The PDK used here is IHP SG13G2 with a modified .lib file: the timing, capacitance and power values were changed, while the .lef, .gds and wire RC files are unchanged. All results below are for the modified .lib, and differ from what the original PDK gives.

### config.mk
export PLATFORM = ihp-sg13g2
export DESIGN_NAME = clct_pretrig_sequencer
export DESIGN_NICKNAME = d
export VERILOG_FILES = /design/src/rtl/clct_pretrig_sequencer.sv
export SDC_FILE = /design/constraint.sdc
export NUM_CORES = 1
export LEC_CHECK = 0
export ABC_AREA = 0
export BUFFER_PORTS_ARGS = -buffer_cell sg13g2_buf_2
export CORE_AREA = 20 20 176 179
export DETAILED_ROUTE_END_ITERATION = 8
export DIE_AREA = 0 0 196 199
export LIB_FILES = /design/modified/sg13g2_stdcell_typ_1p20V_25C.lib
export PLACE_DENSITY = 0.75
export SKIP_CTS_REPAIR_TIMING = 1
export SLEW_MARGIN = 40
export SYNTH_ARGS = -nofsm -noshare
export SYNTH_HDL_FRONTEND = slang
export SYNTH_SLANG_ARGS = --single-unit
### constraint.sdc
create_clock -name clock -period 1.6 [get_ports clock]
set_clock_uncertainty 0.1 [all_clocks]
set_input_delay 0.08 -clock clock [delete_from_list [all_inputs] [get_ports clock]]
set_output_delay 0.08 -clock clock [all_outputs]
set_load 0.03 [all_outputs]
### src/rtl/clct_pretrig_sequencer.sv
// CLCT pre-trigger sequencer: pre-triggers on the sorter's best pattern, waits out the drift
// delay, re-qualifies and latches a CLCT, then holds off for a dead time before re-arming.
module clct_pretrig_sequencer #(
    parameter int unsigned MXPATB  = 7,
    parameter int unsigned MXKEYBX = 8,
    parameter int unsigned MXXKYB  = 10,
    parameter int unsigned MXBNDB  = 5,
    parameter int unsigned MXPATC  = 12,
    parameter int unsigned MXQLTB  = 6,
    parameter int unsigned MXCNTB  = 16
) (
    input  logic               clock,
    input  logic               reset,
    input  logic [MXPATB-1:0]  best_pat,
    input  logic [MXKEYBX-1:0] best_key,
    input  logic [MXBNDB-1:0]  best_bend,
    input  logic [MXPATC-1:0]  best_carry,
    input  logic [MXXKYB-1:0]  best_subkey,
    input  logic [MXQLTB-1:0]  best_qlt,
    input  logic               seq_en,
    input  logic [2:0]         hit_thresh_pretrig,
    input  logic [3:0]         pid_thresh_pretrig,
    input  logic [2:0]         hit_thresh_postdrift,
    input  logic [3:0]         pid_thresh_postdrift,
    input  logic [1:0]         drift_delay,
    input  logic [3:0]         dead_time,
    input  logic               cnt_clear,
    output logic               pretrig,
    output logic               busy,
    output logic               clct_vld,
    output logic [2:0]         clct_hit,
    output logic [3:0]         clct_pid,
    output logic [MXKEYBX-1:0] clct_key,
    output logic [MXXKYB-1:0]  clct_subkey,
    output logic [MXBNDB-1:0]  clct_bend,
    output logic [MXPATC-1:0]  clct_carry,
    output logic [MXQLTB-1:0]  clct_qlt,
    output logic [MXCNTB-1:0]  cnt_pretrig,
    output logic [MXCNTB-1:0]  cnt_clct,
    output logic [MXCNTB-1:0]  cnt_drop,
    output logic [MXCNTB-1:0]  cnt_blocked
);

    typedef enum logic [1:0] {StIdle, StDrift, StEval, StDead} state_e;

    state_e state_q, state_d;
    logic [3:0] timer_q, timer_d;

    logic pretrig_q, pretrig_d;
    logic clct_vld_q, clct_vld_d;

    logic [2:0]         hit_q, hit_d;
    logic [3:0]         pid_q, pid_d;
    logic [MXKEYBX-1:0] key_q, key_d;
    logic [MXXKYB-1:0]  subkey_q, subkey_d;
    logic [MXBNDB-1:0]  bend_q, bend_d;
    logic [MXPATC-1:0]  carry_q, carry_d;
    logic [MXQLTB-1:0]  qlt_q, qlt_d;

    logic [MXCNTB-1:0] cnt_pretrig_q, cnt_clct_q, cnt_drop_q, cnt_blocked_q;
    logic inc_pretrig, inc_clct, inc_drop, inc_blocked;

    logic [2:0] pat_hits;
    logic [3:0] pat_pid;
    logic       pre_ok;
    logic       post_ok;

    assign pat_hits = best_pat[6:4];
    assign pat_pid  = best_pat[3:0];

    assign pre_ok  = (pat_hits >= hit_thresh_pretrig) && (pat_pid >= pid_thresh_pretrig);
    assign post_ok = (pat_hits >= hit_thresh_postdrift) && (pat_pid >= pid_thresh_postdrift);

    assign busy        = (state_q != StIdle);
    assign inc_blocked = busy && seq_en && pre_ok;

    // Saturating counter step; a clear wins over a same-cycle increment.
    function automatic logic [MXCNTB-1:0] cnt_step(input logic [MXCNTB-1:0] cur,
                                                   input logic inc, input logic clr);
        if (clr) begin
            return '0;
        end else if (inc && (cur != {MXCNTB{1'b1}})) begin
            return cur + 1'b1;
        end
        return cur;
    endfunction

    always_comb begin
        state_d     = state_q;
        timer_d     = timer_q;
        pretrig_d   = 1'b0;
        clct_vld_d  = 1'b0;
        hit_d       = hit_q;
        pid_d       = pid_q;
        key_d       = key_q;
        subkey_d    = subkey_q;
        bend_d      = bend_q;
        carry_d     = carry_q;
        qlt_d       = qlt_q;
        inc_pretrig = 1'b0;
        inc_clct    = 1'b0;
        inc_drop    = 1'b0;

        unique case (state_q)
            StIdle: begin
                if (seq_en && pre_ok) begin
                    pretrig_d   = 1'b1;
                    inc_pretrig = 1'b1;
                    // The pretrig cycle itself is the first drift cycle, so the timer
                    // holds the number of drift cycles still to run after it.
                    if (drift_delay == 2'd0) begin
                        state_d = StEval;
                    end else begin
                        state_d = StDrift;
                        timer_d = {2'b00, drift_delay} - 4'd1;
                    end
                end
            end
            StDrift: begin
                if (timer_q == 4'd0) begin
                    state_d = StEval;
                end else begin
                    timer_d = timer_q - 4'd1;
                end
            end
            StEval: begin
                if (post_ok) begin
                    clct_vld_d = 1'b1;
                    inc_clct   = 1'b1;
                    hit_d      = pat_hits;
                    pid_d      = pat_pid;
                    key_d      = best_key;
                    subkey_d   = best_subkey;
                    bend_d     = best_bend;
                    carry_d    = best_carry;
                    qlt_d      = best_qlt;
                end else begin
                    inc_drop = 1'b1;
                end
                if (dead_time == 4'd0) begin
                    state_d = StIdle;
                end else begin
                    state_d = StDead;
                    timer_d = dead_time - 4'd1;
                end
            end
            StDead: begin
                if (timer_q == 4'd0) begin
                    state_d = StIdle;
                end else begin
                    timer_d = timer_q - 4'd1;
                end
            end
            default: begin
                state_d = StIdle;
            end
        endcase
    end

    always_ff @(posedge clock) begin
        if (reset) begin
            state_q       <= StIdle;
            timer_q       <= 4'd0;
            pretrig_q     <= 1'b0;
            clct_vld_q    <= 1'b0;
            hit_q         <= '0;
            pid_q         <= '0;
            key_q         <= '0;
            subkey_q      <= '0;
            bend_q        <= '0;
            carry_q       <= '0;
            qlt_q         <= '0;
            cnt_pretrig_q <= '0;
            cnt_clct_q    <= '0;
            cnt_drop_q    <= '0;
            cnt_blocked_q <= '0;
        end else begin
            state_q       <= state_d;
            timer_q       <= timer_d;
            pretrig_q     <= pretrig_d;
            clct_vld_q    <= clct_vld_d;
            hit_q         <= hit_d;
            pid_q         <= pid_d;
            key_q         <= key_d;
            subkey_q      <= subkey_d;
            bend_q        <= bend_d;
            carry_q       <= carry_d;
            qlt_q         <= qlt_d;
            cnt_pretrig_q <= cnt_step(cnt_pretrig_q, inc_pretrig, cnt_clear);
            cnt_clct_q    <= cnt_step(cnt_clct_q, inc_clct, cnt_clear);
            cnt_drop_q    <= cnt_step(cnt_drop_q, inc_drop, cnt_clear);
            cnt_blocked_q <= cnt_step(cnt_blocked_q, inc_blocked, cnt_clear);
        end
    end

    assign pretrig     = pretrig_q;
    assign clct_vld    = clct_vld_q;
    assign clct_hit    = hit_q;
    assign clct_pid    = pid_q;
    assign clct_key    = key_q;
    assign clct_subkey = subkey_q;
    assign clct_bend   = bend_q;
    assign clct_carry  = carry_q;
    assign clct_qlt    = qlt_q;
    assign cnt_pretrig = cnt_pretrig_q;
    assign cnt_clct    = cnt_clct_q;
    assign cnt_drop    = cnt_drop_q;
    assign cnt_blocked = cnt_blocked_q;

endmodule

### ihp-sg13g2_excerpts/config.mk
# Some lines of ihp-sg13g2/config.mk
# A value set with ?= is a default, which the design's own settings replace.
export DONT_USE_CELLS += \
sg13g2_lgcp_1 \
sg13g2_sighold \
sg13g2_slgcp_1 \
sg13g2_dfrbp_2
export MIN_ROUTING_LAYER    ?= Metal2
export MAX_ROUTING_LAYER    ?= Metal5
### ihp-sg13g2_excerpts/tech.lef
# Some lines of ihp-sg13g2/lef/sg13g2_tech.lef
LAYER Metal2
  TYPE ROUTING ;
  DIRECTION VERTICAL ;
  PITCH 0.48 ;
  WIDTH 0.20 ;
END Metal2
LAYER Metal3
  TYPE ROUTING ;
  DIRECTION HORIZONTAL ;
  PITCH 0.42 ;
  WIDTH 0.20 ;
END Metal3
LAYER Metal4
  TYPE ROUTING ;
  DIRECTION VERTICAL ;
  PITCH 0.48 ;
  WIDTH 0.20 ;
END Metal4
LAYER Metal5
  TYPE ROUTING ;
  DIRECTION HORIZONTAL ;
  PITCH 0.42 ;
  WIDTH 0.20 ;
END Metal5
# Some lines of ihp-sg13g2/lef/sg13g2_stdcell.lef
SITE CoreSite
  CLASS CORE ;
  SIZE 0.48 BY 3.78 ;
END CoreSite
### ihp-sg13g2_excerpts/setRC.tcl
# Some lines of ihp-sg13g2/setRC.tcl
# kohm/um and pF/um, for estimates until the routed wires are extracted.
set_layer_rc -layer Metal2 -resistance 2.53519E-03 -capacitance 1.69121E-04
set_layer_rc -layer Metal3 -resistance 1.54329E-03 -capacitance 1.82832E-04
set_layer_rc -layer Metal4 -resistance 6.31424E-04 -capacitance 1.66454E-04
set_layer_rc -layer Metal5 -resistance 6.84051E-04 -capacitance 8.57431E-05
set_wire_rc -signal -resistance 2.07259E-03 -capacitance 1.73072E-04
set_wire_rc -clock -resistance 2.48603E-03 -capacitance 1.44812E-04
### ihp-sg13g2_excerpts/modified/cells.lib
/* Modified .lib (not the original IHP SG13G2 values) */
/* An excerpt, not the whole library; the values are the modified ones that the flow read. It holds,
   for a selection of cell families, the type with the most instances after synthesis. It also
   covers part of the worst setup path after synthesis. Delay tables are given for some arcs of that
   path, cut to the rows and columns near its slews and loads. Of an arc's conditions, only those
   that set its delay on the path are kept. Further tables are examples, with their first few index
   points only. Other cells, attributes and tables are omitted. */
/* /design/modified/sg13g2_stdcell_typ_1p20V_25C.lib (modified) */
library (sg13g2_stdcell_typ_1p20V_25C) {
  delay_model : table_lookup;
  capacitive_load_unit (1,pf);
  leakage_power_unit : "1pW";
  time_unit : "1ns";
  voltage_unit : "1V";
  nom_voltage : 1.2;
  power_lut_template (POWER_7x7ds1) {
    variable_1 : input_transition_time;
    variable_2 : total_output_net_capacitance;
  }
  lu_table_template (TIMING_DELAY_7x7ds1) {
    variable_1 : input_net_transition;
    variable_2 : total_output_net_capacitance;
  }
  power_lut_template (passive_POWER_7x1ds1) {
    variable_1 : input_transition_time;
  }
  cell (sg13g2_a21o_1) {
    area : 12.7008;
    pin (X) {
      direction : "output";
      function : "((A1*A2)+B1)";
      max_capacitance : 0.3;
      timing () {
        related_pin : "A1";
        timing_sense : positive_unate;
        timing_type : combinational;
        when : "!B1";
        cell_fall (TIMING_DELAY_7x7ds1) {
          index_1 ("0.0186, 0.0966");
          index_2 ("0.001, 0.0234");
          values ( \
            "0.0800672, 0.135433", \
            "0.106065, 0.16202" \
          );
        }
      }
    }
    pin (A1) {
      direction : "input";
      capacitance : 0.00225559;
    }
    pin (A2) {
      direction : "input";
      capacitance : 0.00233009;
    }
    pin (B1) {
      direction : "input";
      capacitance : 0.00218425;
    }
  }
  cell (sg13g2_a21oi_1) {
    area : 9.072;
    cell_leakage_power : 87.0025;
    pin (Y) {
      direction : "output";
      function : "!((A1*A2)+B1)";
      max_capacitance : 0.3;
      internal_power () {
        related_pin : "B1";
        rise_power (POWER_7x7ds1) {
          index_1 ("0.0186, 0.0966, 0.174");
          index_2 ("0.001, 0.0234");
          values ( \
            "0.00348355, 0.00417859", \
            "0.00339122, 0.00379202", \
            "0.00363043, 0.00367311" \
          );
        }
      }
    }
    pin (A1) {
      direction : "input";
      capacitance : 0.00250155;
    }
    pin (A2) {
      direction : "input";
      capacitance : 0.00253108;
    }
    pin (B1) {
      direction : "input";
      capacitance : 0.00238898;
    }
  }
  cell (sg13g2_and2_1) {
    area : 9.072;
    cell_leakage_power : 138.986;
    pin (X) {
      direction : "output";
      function : "(A*B)";
      max_capacitance : 0.3;
    }
    pin (A) {
      direction : "input";
      capacitance : 0.00188149;
    }
    pin (B) {
      direction : "input";
      capacitance : 0.00187673;
    }
  }
  cell (sg13g2_and3_1) {
    area : 12.7008;
    pin (X) {
      direction : "output";
      function : "(A*B*C)";
      max_capacitance : 0.3;
      timing () {
        related_pin : "A";
        timing_sense : positive_unate;
        timing_type : combinational;
        cell_rise (TIMING_DELAY_7x7ds1) {
          index_1 ("0.0966, 0.174, 0.3294");
          index_2 ("0.001, 0.0234");
          values ( \
            "0.14604, 0.237382", \
            "0.173819, 0.267002", \
            "0.214145, 0.310108" \
          );
        }
      }
    }
    pin (A) {
      direction : "input";
      capacitance : 0.00187643;
    }
    pin (B) {
      direction : "input";
      capacitance : 0.00186066;
    }
    pin (C) {
      direction : "input";
      capacitance : 0.00186664;
    }
  }
  cell (sg13g2_buf_1) {
    area : 7.2576;
    cell_leakage_power : 101.492;
    pin (X) {
      direction : "output";
      function : "A";
      max_capacitance : 0.3;
    }
    pin (A) {
      direction : "input";
      capacitance : 0.00233129;
    }
  }
  cell (sg13g2_buf_2) {
    area : 9.072;
    pin (X) {
      direction : "output";
      function : "A";
      max_capacitance : 0.6;
      timing () {
        related_pin : "A";
        timing_sense : positive_unate;
        timing_type : combinational;
        cell_rise (TIMING_DELAY_7x7ds1) {
          index_1 ("0.0186, 0.0966");
          index_2 ("0.001, 0.0468");
          values ( \
            "0.0661606, 0.148918", \
            "0.11034, 0.194373" \
          );
        }
      }
    }
    pin (A) {
      direction : "input";
      capacitance : 0.00269784;
    }
  }
  cell (sg13g2_buf_4) {
    area : 14.5152;
    pin (X) {
      direction : "output";
      function : "A";
      max_capacitance : 1.2;
      timing () {
        related_pin : "A";
        timing_sense : positive_unate;
        timing_type : combinational;
        cell_fall (TIMING_DELAY_7x7ds1) {
          index_1 ("0.0186, 0.0966");
          index_2 ("0.001, 0.0936");
          values ( \
            "0.0736846, 0.149442", \
            "0.117817, 0.194765" \
          );
        }
      }
    }
    pin (A) {
      direction : "input";
      capacitance : 0.00381321;
    }
  }
  cell (sg13g2_dfrbpq_1) {
    area : 48.9888;
    cell_leakage_power : 484.99;
    pin (Q) {
      direction : "output";
      function : "IQ";
      max_capacitance : 0.3;
      timing () {
        related_pin : "CLK";
        timing_sense : non_unate;
        timing_type : rising_edge;
        cell_rise (TIMING_DELAY_7x7ds1) {
          index_1 ("0.0186, 0.0966");
          index_2 ("0.0234, 0.039, 0.0648, 0.108");
          values ( \
            "0.228203, 0.272818, 0.346844, 0.469973", \
            "0.267493, 0.312228, 0.385885, 0.509095" \
          );
        }
      }
    }
    pin (CLK) {
      direction : "input";
      capacitance : 0.00207726;
      internal_power () {
        rise_power (passive_POWER_7x1ds1) {
          index_1 ("0.0186, 0.0966, 0.174");
          values ( \
            "0.0186691, 0.0180162, 0.0180609" \
          );
        }
      }
    }
    pin (D) {
      direction : "input";
      capacitance : 0.00106471;
    }
    pin (RESET_B) {
      direction : "input";
      capacitance : 0.00381499;
    }
    ff (IQ,IQN) {
      clear : "RESET_B'";
      clocked_on : "CLK";
      next_state : "D";
    }
  }
  cell (sg13g2_inv_1) {
    area : 5.4432;
    cell_leakage_power : 95.7649;
    pin (Y) {
      direction : "output";
      function : "!(A)";
      max_capacitance : 0.3;
      timing () {
        related_pin : "A";
        timing_sense : negative_unate;
        timing_type : combinational;
        cell_rise (TIMING_DELAY_7x7ds1) {
          index_1 ("0.0186, 0.0966, 0.174");
          index_2 ("0.001, 0.0234, 0.039");
          values ( \
            "0.020976, 0.0865948, 0.1307", \
            "0.0406301, 0.129927, 0.175789", \
            "0.0504485, 0.164251, 0.215462" \
          );
        }
      }
    }
    pin (A) {
      direction : "input";
      capacitance : 0.0031542;
    }
  }
  cell (sg13g2_mux2_1) {
    area : 18.144;
    cell_leakage_power : 290.68;
    pin (X) {
      direction : "output";
      function : "(!S*A0)+(S*A1)";
      max_capacitance : 0.3;
      timing () {
        related_pin : "A0";
        timing_sense : positive_unate;
        timing_type : combinational;
        cell_rise (TIMING_DELAY_7x7ds1) {
          index_1 ("0.0186, 0.0966");
          index_2 ("0.001, 0.0234");
          values ( \
            "0.06221, 0.117818", \
            "0.0901744, 0.146045" \
          );
        }
      }
    }
    pin (A0) {
      direction : "input";
      capacitance : 0.00280836;
    }
    pin (A1) {
      direction : "input";
      capacitance : 0.00291346;
    }
    pin (S) {
      direction : "input";
      capacitance : 0.00510081;
    }
  }
  cell (sg13g2_nand2_1) {
    area : 7.2576;
    cell_leakage_power : 131.618;
    pin (Y) {
      direction : "output";
      function : "!(A*B)";
      max_capacitance : 0.3;
      timing () {
        related_pin : "A";
        timing_sense : negative_unate;
        timing_type : combinational;
        cell_rise (TIMING_DELAY_7x7ds1) {
          index_1 ("0.0186, 0.0966, 0.174");
          index_2 ("0.001, 0.0234, 0.039");
          values ( \
            "0.0218093, 0.0833859, 0.124892", \
            "0.0419574, 0.124332, 0.167319", \
            "0.0520121, 0.156776, 0.204897" \
          );
        }
      }
      internal_power () {
        related_pin : "B";
        rise_power (POWER_7x7ds1) {
          index_1 ("0.0186, 0.0966");
          index_2 ("0.001, 0.0234");
          values ( \
            "0.00312658, 0.00336306", \
            "0.00288207, 0.00314487" \
          );
        }
      }
    }
    pin (A) {
      direction : "input";
      capacitance : 0.00277049;
    }
    pin (B) {
      direction : "input";
      capacitance : 0.002859;
    }
  }
  cell (sg13g2_nor2_1) {
    area : 7.2576;
    cell_leakage_power : 131.848;
    pin (Y) {
      direction : "output";
      function : "!(A+B)";
      max_capacitance : 0.3;
      timing () {
        related_pin : "A";
        timing_sense : negative_unate;
        timing_type : combinational;
        cell_rise (TIMING_DELAY_7x7ds1) {
          index_1 ("0.0186, 0.0966");
          index_2 ("0.001, 0.0234, 0.039");
          values ( \
            "0.0432063, 0.178105, 0.270577", \
            "0.0675789, 0.210161, 0.302945" \
          );
        }
      }
    }
    pin (A) {
      direction : "input";
      capacitance : 0.00325353;
    }
    pin (B) {
      direction : "input";
      capacitance : 0.00312339;
    }
  }
  cell (sg13g2_o21ai_1) {
    area : 9.072;
    cell_leakage_power : 111.443;
    pin (Y) {
      direction : "output";
      function : "!((A1+A2)*B1)";
      max_capacitance : 0.3;
      timing () {
        related_pin : "A1";
        timing_sense : negative_unate;
        timing_type : combinational;
        cell_rise (TIMING_DELAY_7x7ds1) {
          index_1 ("0.0186, 0.0966");
          index_2 ("0.001, 0.0234, 0.039");
          values ( \
            "0.0741941, 0.248226, 0.367392", \
            "0.105837, 0.284196, 0.403676" \
          );
        }
      }
    }
    pin (A1) {
      direction : "input";
      capacitance : 0.00269724;
    }
    pin (A2) {
      direction : "input";
      capacitance : 0.00267248;
    }
    pin (B1) {
      direction : "input";
      capacitance : 0.0025677;
    }
  }
  cell (sg13g2_or3_1) {
    area : 12.7008;
    cell_leakage_power : 143.869;
    pin (X) {
      direction : "output";
      function : "(A+B+C)";
      max_capacitance : 0.3;
      timing () {
        related_pin : "A";
        timing_sense : positive_unate;
        timing_type : combinational;
        cell_rise (TIMING_DELAY_7x7ds1) {
          index_1 ("0.0186, 0.0966, 0.174");
          index_2 ("0.001, 0.0234");
          values ( \
            "0.0703665, 0.144095", \
            "0.114932, 0.18909", \
            "0.145231, 0.220579" \
          );
        }
      }
    }
    pin (A) {
      direction : "input";
      capacitance : 0.0025164;
    }
    pin (B) {
      direction : "input";
      capacitance : 0.0024518;
    }
    pin (C) {
      direction : "input";
      capacitance : 0.00233099;
    }
  }
  cell (sg13g2_tiehi) {
    area : 7.2576;
    cell_leakage_power : 47.6142;
    pin (L_HI) {
      direction : "output";
      function : "1";
    }
  }
  cell (sg13g2_xnor2_1) {
    area : 14.5152;
    cell_leakage_power : 192.819;
    pin (Y) {
      direction : "output";
      function : "!(A^B)";
      max_capacitance : 0.3;
      timing () {
        related_pin : "A";
        timing_sense : non_unate;
        timing_type : combinational;
        cell_rise (TIMING_DELAY_7x7ds1) {
          index_1 ("0.0186, 0.0966");
          index_2 ("0.001, 0.0234");
          values ( \
            "0.0538521, 0.184551", \
            "0.0811184, 0.216397" \
          );
        }
      }
    }
    pin (A) {
      direction : "input";
      capacitance : 0.00421634;
    }
    pin (B) {
      direction : "input";
      capacitance : 0.00381623;
    }
  }
}
Results with the modified .lib:
After elaboration in Yosys (flattened, before gate mapping) --
Index checks and enable logic that the tools add are counted. W data, S select, Z words.
Storage, ports and cells: register bits after elaboration 120, output and inout bits 115
Cells by class: equal/unequal tests 13, reductions and logical operators 18, order comparisons 4, multiplexer cells 37, $add $sub $neg 7
Operators with widths (number):
- $mux W16 | 8
- $add A16 B1 Y16 const B | 4
- $ne A16 B16 Y1 const B | 4
- $mux W1 | 18
- $mux W4 | 4
- $ne A2 B2 Y1 const B | 6
- $pmux W4 S3 | 1
- $mux W2 | 5
- $logic_and A1 B1 Y1 | 9
- $ge A4 B4 Y1 | 2
- $logic_not A4 Y1 | 2
- $pmux W2 S4 | 1
- $sub A4 B1 Y4 const B | 2
- $ge A3 B3 Y1 | 2
- $eq A2 B2 Y1 const B | 2
- $logic_not A2 Y1 | 2
- $reduce_and A4 Y1 | 1
- $reduce_and A3 Y1 | 1
- $sub A2 B1 Y3 const B | 1
- $eq A2 B1 Y1 const B | 1
- $reduce_and A2 Y1 | 1
- $reduce_bool A2 Y1 | 1
- $reduce_or A2 Y1 | 1

Logic depth before layout (Yosys ltp) --
word-level depth 9, mapped depth 10, gate-level depth less buffers 7

Least setup slack after synthesis --
Ideal clock, no wire load.
path kind register -> register, from register cnt_clct_q[0] (netlist: cnt_clct[0]), to register cnt_clct_q[5] (netlist: cnt_clct[5]), path buffers 4, arrival 1312 ps, slack 61 ps, stages on the path, launching flop included 10, setup time 127 ps, required time 1373 ps, cells stage by stage dfrbpq_1 > and3_1 > buf_4 > and4_1 > buf_2 > a221oi_1 > buf_4 > buf_4 > a21o_1 > a21oi_1
Between the ends: cells in the longest elaborated chain, start to end 5, elaborated cells on any way between the ends 8, those cells by class add/sub: 1; eq/ne: 1; mux: 5; reduce/logical: 1
Ends and longest elaborated chain:
- from (decl) | line 60 | logic [MXCNTB-1:0] cnt_pretrig_q, cnt_clct_q, cnt_drop_q, cnt_blocked_q;
- from (signal assigned) | line 190 | cnt_clct_q <= cnt_step(cnt_clct_q, inc_clct, cnt_clear);
- branches (longest 5 deep; another with $add A16 B1 Y16)
Parallel ways; which one is timed is not known. The select of a mux whose other input is x is not followed. A chain may end at the register's enable or synchronous reset.

Worst setup path after layout --
from input best_pat[1], to register cnt_blocked_q[3] (netlist: cnt_blocked[3])
Between the ends: cells in the longest elaborated chain, start to end 7
Ends and longest elaborated chain:
- from (decl) | line 14 | input logic [MXPATB-1:0] best_pat,
- $ge A4 B4 Y1 | line 71 | assign pre_ok = (pat_hits >= hit_thresh_pretrig) && (pat_pid >= pid_thresh_pretrig);
- $logic_and A1 B1 Y1 | line 71
- $logic_and A1 B1 Y1 | line 75 | assign inc_blocked = busy && seq_en && pre_ok;
- $logic_and A1 B1 Y1 | line 82 | end else if (inc && (cur != {MXCNTB{1'b1}})) begin
- $mux W1 | line 82
- $mux W1 | line 80 | if (clr) begin
- $mux W1 | line 161 | if (reset) begin
- to (signal assigned) | line 192 | cnt_blocked_q <= cnt_step(cnt_blocked_q, inc_blocked, cnt_clear);
- to (decl) | line 60
Every way passes these cells. The select of a mux whose other input is x is not followed.

Cells and area after synthesis, for the excerpt's cell types --
Cells by type:
- dfrbpq_1 | number 120, area of all instances 5878.7 µm²
- nand2_1 | number 113, area of all instances 820.1 µm²
- a21oi_1 | number 108, area of all instances 979.8 µm²
- nor2_1 | number 44, area of all instances 319.3 µm²
- inv_1 | number 36, area of all instances 196.0 µm²
- and2_1 | number 35, area of all instances 317.5 µm²
- o21ai_1 | number 28, area of all instances 254.0 µm²
- buf_1 | number 26, area of all instances 188.7 µm²
- a21o_1 | number 22, area of all instances 279.4 µm²
- buf_2 | number 20, area of all instances 181.4 µm²
- mux2_1 | number 17, area of all instances 308.4 µm²
- or3_1 | number 15, area of all instances 190.5 µm²
- and3_1 | number 11, area of all instances 139.7 µm²
- buf_4 | number 8, area of all instances 116.1 µm²
- xnor2_1 | number 3, area of all instances 43.5 µm²
- tiehi | number 1, area of all instances 7.3 µm²
- other types (17) | number 143, area of all instances 1504.1 µm²
- total | number 750, area of all instances 11724.6 µm²

Worst setup path after synthesis, arc by arc --
Ideal clock, no wire load.
Launch: path kind register -> register, launch clock arrival 0.0000 ns
Arcs:
- dfrbpq_1 | pins CLK->Q, edge in and out rise->rise, input slew 0.0000 ns, output load 0.0430 pF, cell delay 0.2750 ns
- and3_1 | pins A->X, edge in and out rise->rise, input slew 0.1872 ns, output load 0.0040 pF, cell delay 0.1897 ns
- buf_4 | pins A->X, edge in and out rise->rise, input slew 0.0485 ns, output load 0.0237 pF, cell delay 0.1245 ns
- and4_1 | pins C->X, edge in and out rise->rise, input slew 0.0493 ns, output load 0.0027 pF, cell delay 0.1840 ns
- buf_2 | pins A->X, edge in and out rise->rise, input slew 0.0487 ns, output load 0.0190 pF, cell delay 0.1158 ns
- a221oi_1 | pins B1->Y, edge in and out rise->fall, input slew 0.0599 ns, output load 0.0036 pF, cell delay 0.0646 ns
- buf_4 | pins A->X, edge in and out fall->fall, input slew 0.0664 ns, output load 0.0221 pF, cell delay 0.1182 ns
- buf_4 | pins A->X, edge in and out fall->fall, input slew 0.0392 ns, output load 0.0262 pF, cell delay 0.1060 ns
- a21o_1 | pins A1->X, edge in and out fall->fall, input slew 0.0416 ns, output load 0.0025 pF, cell delay 0.0915 ns
- a21oi_1 | pins A1->Y, edge in and out fall->rise, input slew 0.0231 ns, output load 0.0011 pF, cell delay 0.0424 ns
End of the path: arrival 1.3118 ns, required time 1.3731 ns, slack 0.0614 ns

Results with the modified .lib:
==> flow_summary.toml <==
[routing]
remaining_drc_errors = 0
route.vias.total = 6571
ant_nets = 0
metal4_length_microns = 815
highest_layer = "Metal4"
viasPerCell = 5.45
drt-total-wl_mm = 28.8
wl_metal3_mm = 11.5
wire_per_inst_microns = 23.9
first_iter_violations = 300
drtPass1Iterations = 5
wl_metal2_mm = 16.4

[cells_and_area]
post_route_cells_drive_above_1_share_pct = 21.8
n_antenna_cell = 0
nFillCells = 1113
final_common_cell = "buf_2"
final_cells = 1205
utilization_pct = 70.6
layout_common_cells = "buf_2 (199), tiehi (120), dfrbpq_1 (119)"
fin_area_sq_mm = 0.0170
nNetsFinal = 1271
area_delta_synth_final_pct = 45.2

[clock_tree]
clock_latency_ns = 0.45
root_buffer = "buf_8"
clock_sink_count = 120
numCtsBuffers = 49
cts_tree = "built"
cts_buffer_depth = 3
clk_pin_slew_ns = 0.03
htree_levels = 5

[status]
violations = "negative hold slack, max-fanout violations"
status = "finished with violations"

[die]
coreArea_sq_mm = 0.0241
row_count = 41
initial_core_util_pct = 48.6
tap_cells = 0
dieHeight_microns = 199
die_area_sq_mm = 0.0390
chipWidth_microns = 196
num_io_pins = 187

[sta]
hold_violations = 1
tightest_slew_ns = 0.309
finalCriticalPeriod_ns = 1.58
fin_crit_sh_pct = 99.0
clock.fmax_ghz = 0.631
worst_hold_slack_ns = -0.00354
slew_headroom_pct = 87.7
tns_ns = 0
rsz0062_at_grt = "yes"
setup-violations-final = 0
slew_viol_final = 0
worst_slack_ns = 0.0152
drv_fanout = 1

[yosys]
synth-xor-area-share_pct = 0.619
netlist_area_sq_mm = 0.0117
synth_top_area_share_pct = 50.1
ys_ff_latch = 120
yosysWarnings = 1
synth_seq_area_share_pct = 50.1
synthFlopType = "dfrbpq_1"
muxShareOfSynthArea_pct = 2.63
yosys.area.top_type = "dfrbpq_1"
syn_avg_cell_area_sq_um = 15.6
synth.area.top_cells = "dfrbpq_1 (50%), a21oi_1 (8.4%), nand2_1 (7.0%)"
yosys.area_share.simple_pct = 26.5
synth.distinct_cells = 33
syn-instance-count = 750
synth_comb_area_leader = "simple AND/OR/NAND/NOR gates"
synth_compound_area_share_pct = 14.0

[power]
p_per_area_mw_per_mm2 = 852
ir_drop_v = 0.0273
p_leak_nw = 508
p_total_mw = 14.5

[placed_design]
dp_hpwl_mm = 21.3
place_area_sq_mm = 0.0145
place_congestion = 0.559
io_buffers = 186
dp_cells = 1086
post-place-ws_ns = -0.0131

[grt]
antenna_found_initial = 0
grt.total_usage_pct = 9.11
overflow = 0
grt_pass1_vias = 6127
grt_max_degree = 17
grt_pass1_wl_mm = 41.0

[min_path]
hp-class = "in2reg"
worstHoldPathCells = 5
hp-start = "dead_time[1]"
hold_end = "timer_q[2]$_SDFFE_PP0P_"

[worst_setup_path]
r2r-start = "cnt_pretrig[3]$_SDFFE_PP0P_"
path_class = "in2reg"
reg2reg_slack_ns = 0.06
crit_path_start_kind = "input pin"
critical_path.max_fanout = 8
r2r-end = "cnt_pretrig[12]$_SDFFE_PP0P_"
required_ns = 1.82
endpoint_kind = "flop"
arrival_ns = 1.80
ff2ff_path_depth = 7

[job]
cap_violations = 0
-- routing by layer --
metal,vias up,GRT usage (%)
Metal5,-,0
Metal4,0,0.138
Metal3,152,13.7
Metal2,2958,23.9
Metal1,3461,-
-- critical path: stages --
cell and delay [ns]:
dlygate4sd3_1 0.44, buf_2 0.14, nor2b_1 0.06, o21ai_1 0.14, o21ai_1 0.10, buf_1 0.17, a221oi_1 0.21, buf_8 0.16
buf_2 0.14, nand3_1 0.10, a21oi_1 0.06
-- registers in the layout, indices dropped and copies added, names as in the netlist --
name,count
clct_subkey,10
cnt_clct,16
state_q,2
cnt_drop,16
clct_bend,5
clct_pid,4
clct_vld,1
pretrig,1
cnt_pretrig,16
clct_key,8
clct_carry,12
cnt_blocked,16
timer_q,4
clct_qlt,6
clct_hit,3
-- cell families (layout without fill, tap and decap cells) --
logic type,Yosys count,after routing
and+or+nand+nor,348,348
AOI/OAI and AO/OA,167,167
DFF,120,120
buffers and inverters,92,428
muxes,17,17
xor gates and xnor gates,5,5
other,1,120
-- where the power goes --
group          internal, mW  total (mW)  switching, mW
logic                 0.616        1.12          0.509
registers              7.11        7.16         0.0514
clock network          5.10        6.21           1.11
total                  12.8        14.5           1.67
-- cells in the mapped netlist (2+ instances only) --
cell type    n
xnor2_1      3
o21ai_1     28
nor2b_1     12
a21o_1      22
nand4_1     20
buf_2       20
inv_1       36
nor4_1       8
buf_4        8
nand3b_1     3
and3_1      11
xor2_1       2
dfrbpq_1   120
or3_1       15
a221oi_1     6
nand2b_1    13
nor3_1      24
a21oi_1    108
buf_1       26
nand3_1     35
or2_1        2
and4_1      11
and2_1      35
nand2_1    113
mux2_1      17
nor2_1      44
a22oi_1      2
-- area by class of cell --
class / count / area (sq um) / share of cell area, %
Sequential cell: 120 / 5880 / 34.5
Tie cell: 120 / 871 / 5.12
Timing Repair Buffer: 334 / 3360 / 19.8
Clock buffer: 57 / 1560 / 9.18
Multi-Input combinational cell: 537 / 5140 / 30.2
Inverter: 37 / 203 / 1.19
-- worst max-delay path by stage --
stage                                     start                            to  slack, ns  cells past startpoint
floorplan              cnt_clct[0]$_SDFFE_PP0P_      cnt_clct[5]$_SDFFE_PP0P_       0.06                      9
global placement    cnt_pretrig[0]$_SDFFE_PP0P_  cnt_pretrig[10]$_SDFFE_PP0P_       0.01                      6
detailed placement  cnt_pretrig[0]$_SDFFE_PP0P_  cnt_pretrig[10]$_SDFFE_PP0P_      -0.01                      6
CTS                 cnt_pretrig[0]$_SDFFE_PP0P_   cnt_pretrig[8]$_SDFFE_PP0P_      -0.03                      6
global route        cnt_pretrig[3]$_SDFFE_PP0P_   cnt_pretrig[8]$_SDFFE_PP0P_      -0.05                      7
finish                              best_pat[1]   cnt_blocked[3]$_SDFFE_PP0P_       0.02                     11
(Power assumes the default switching activity.)
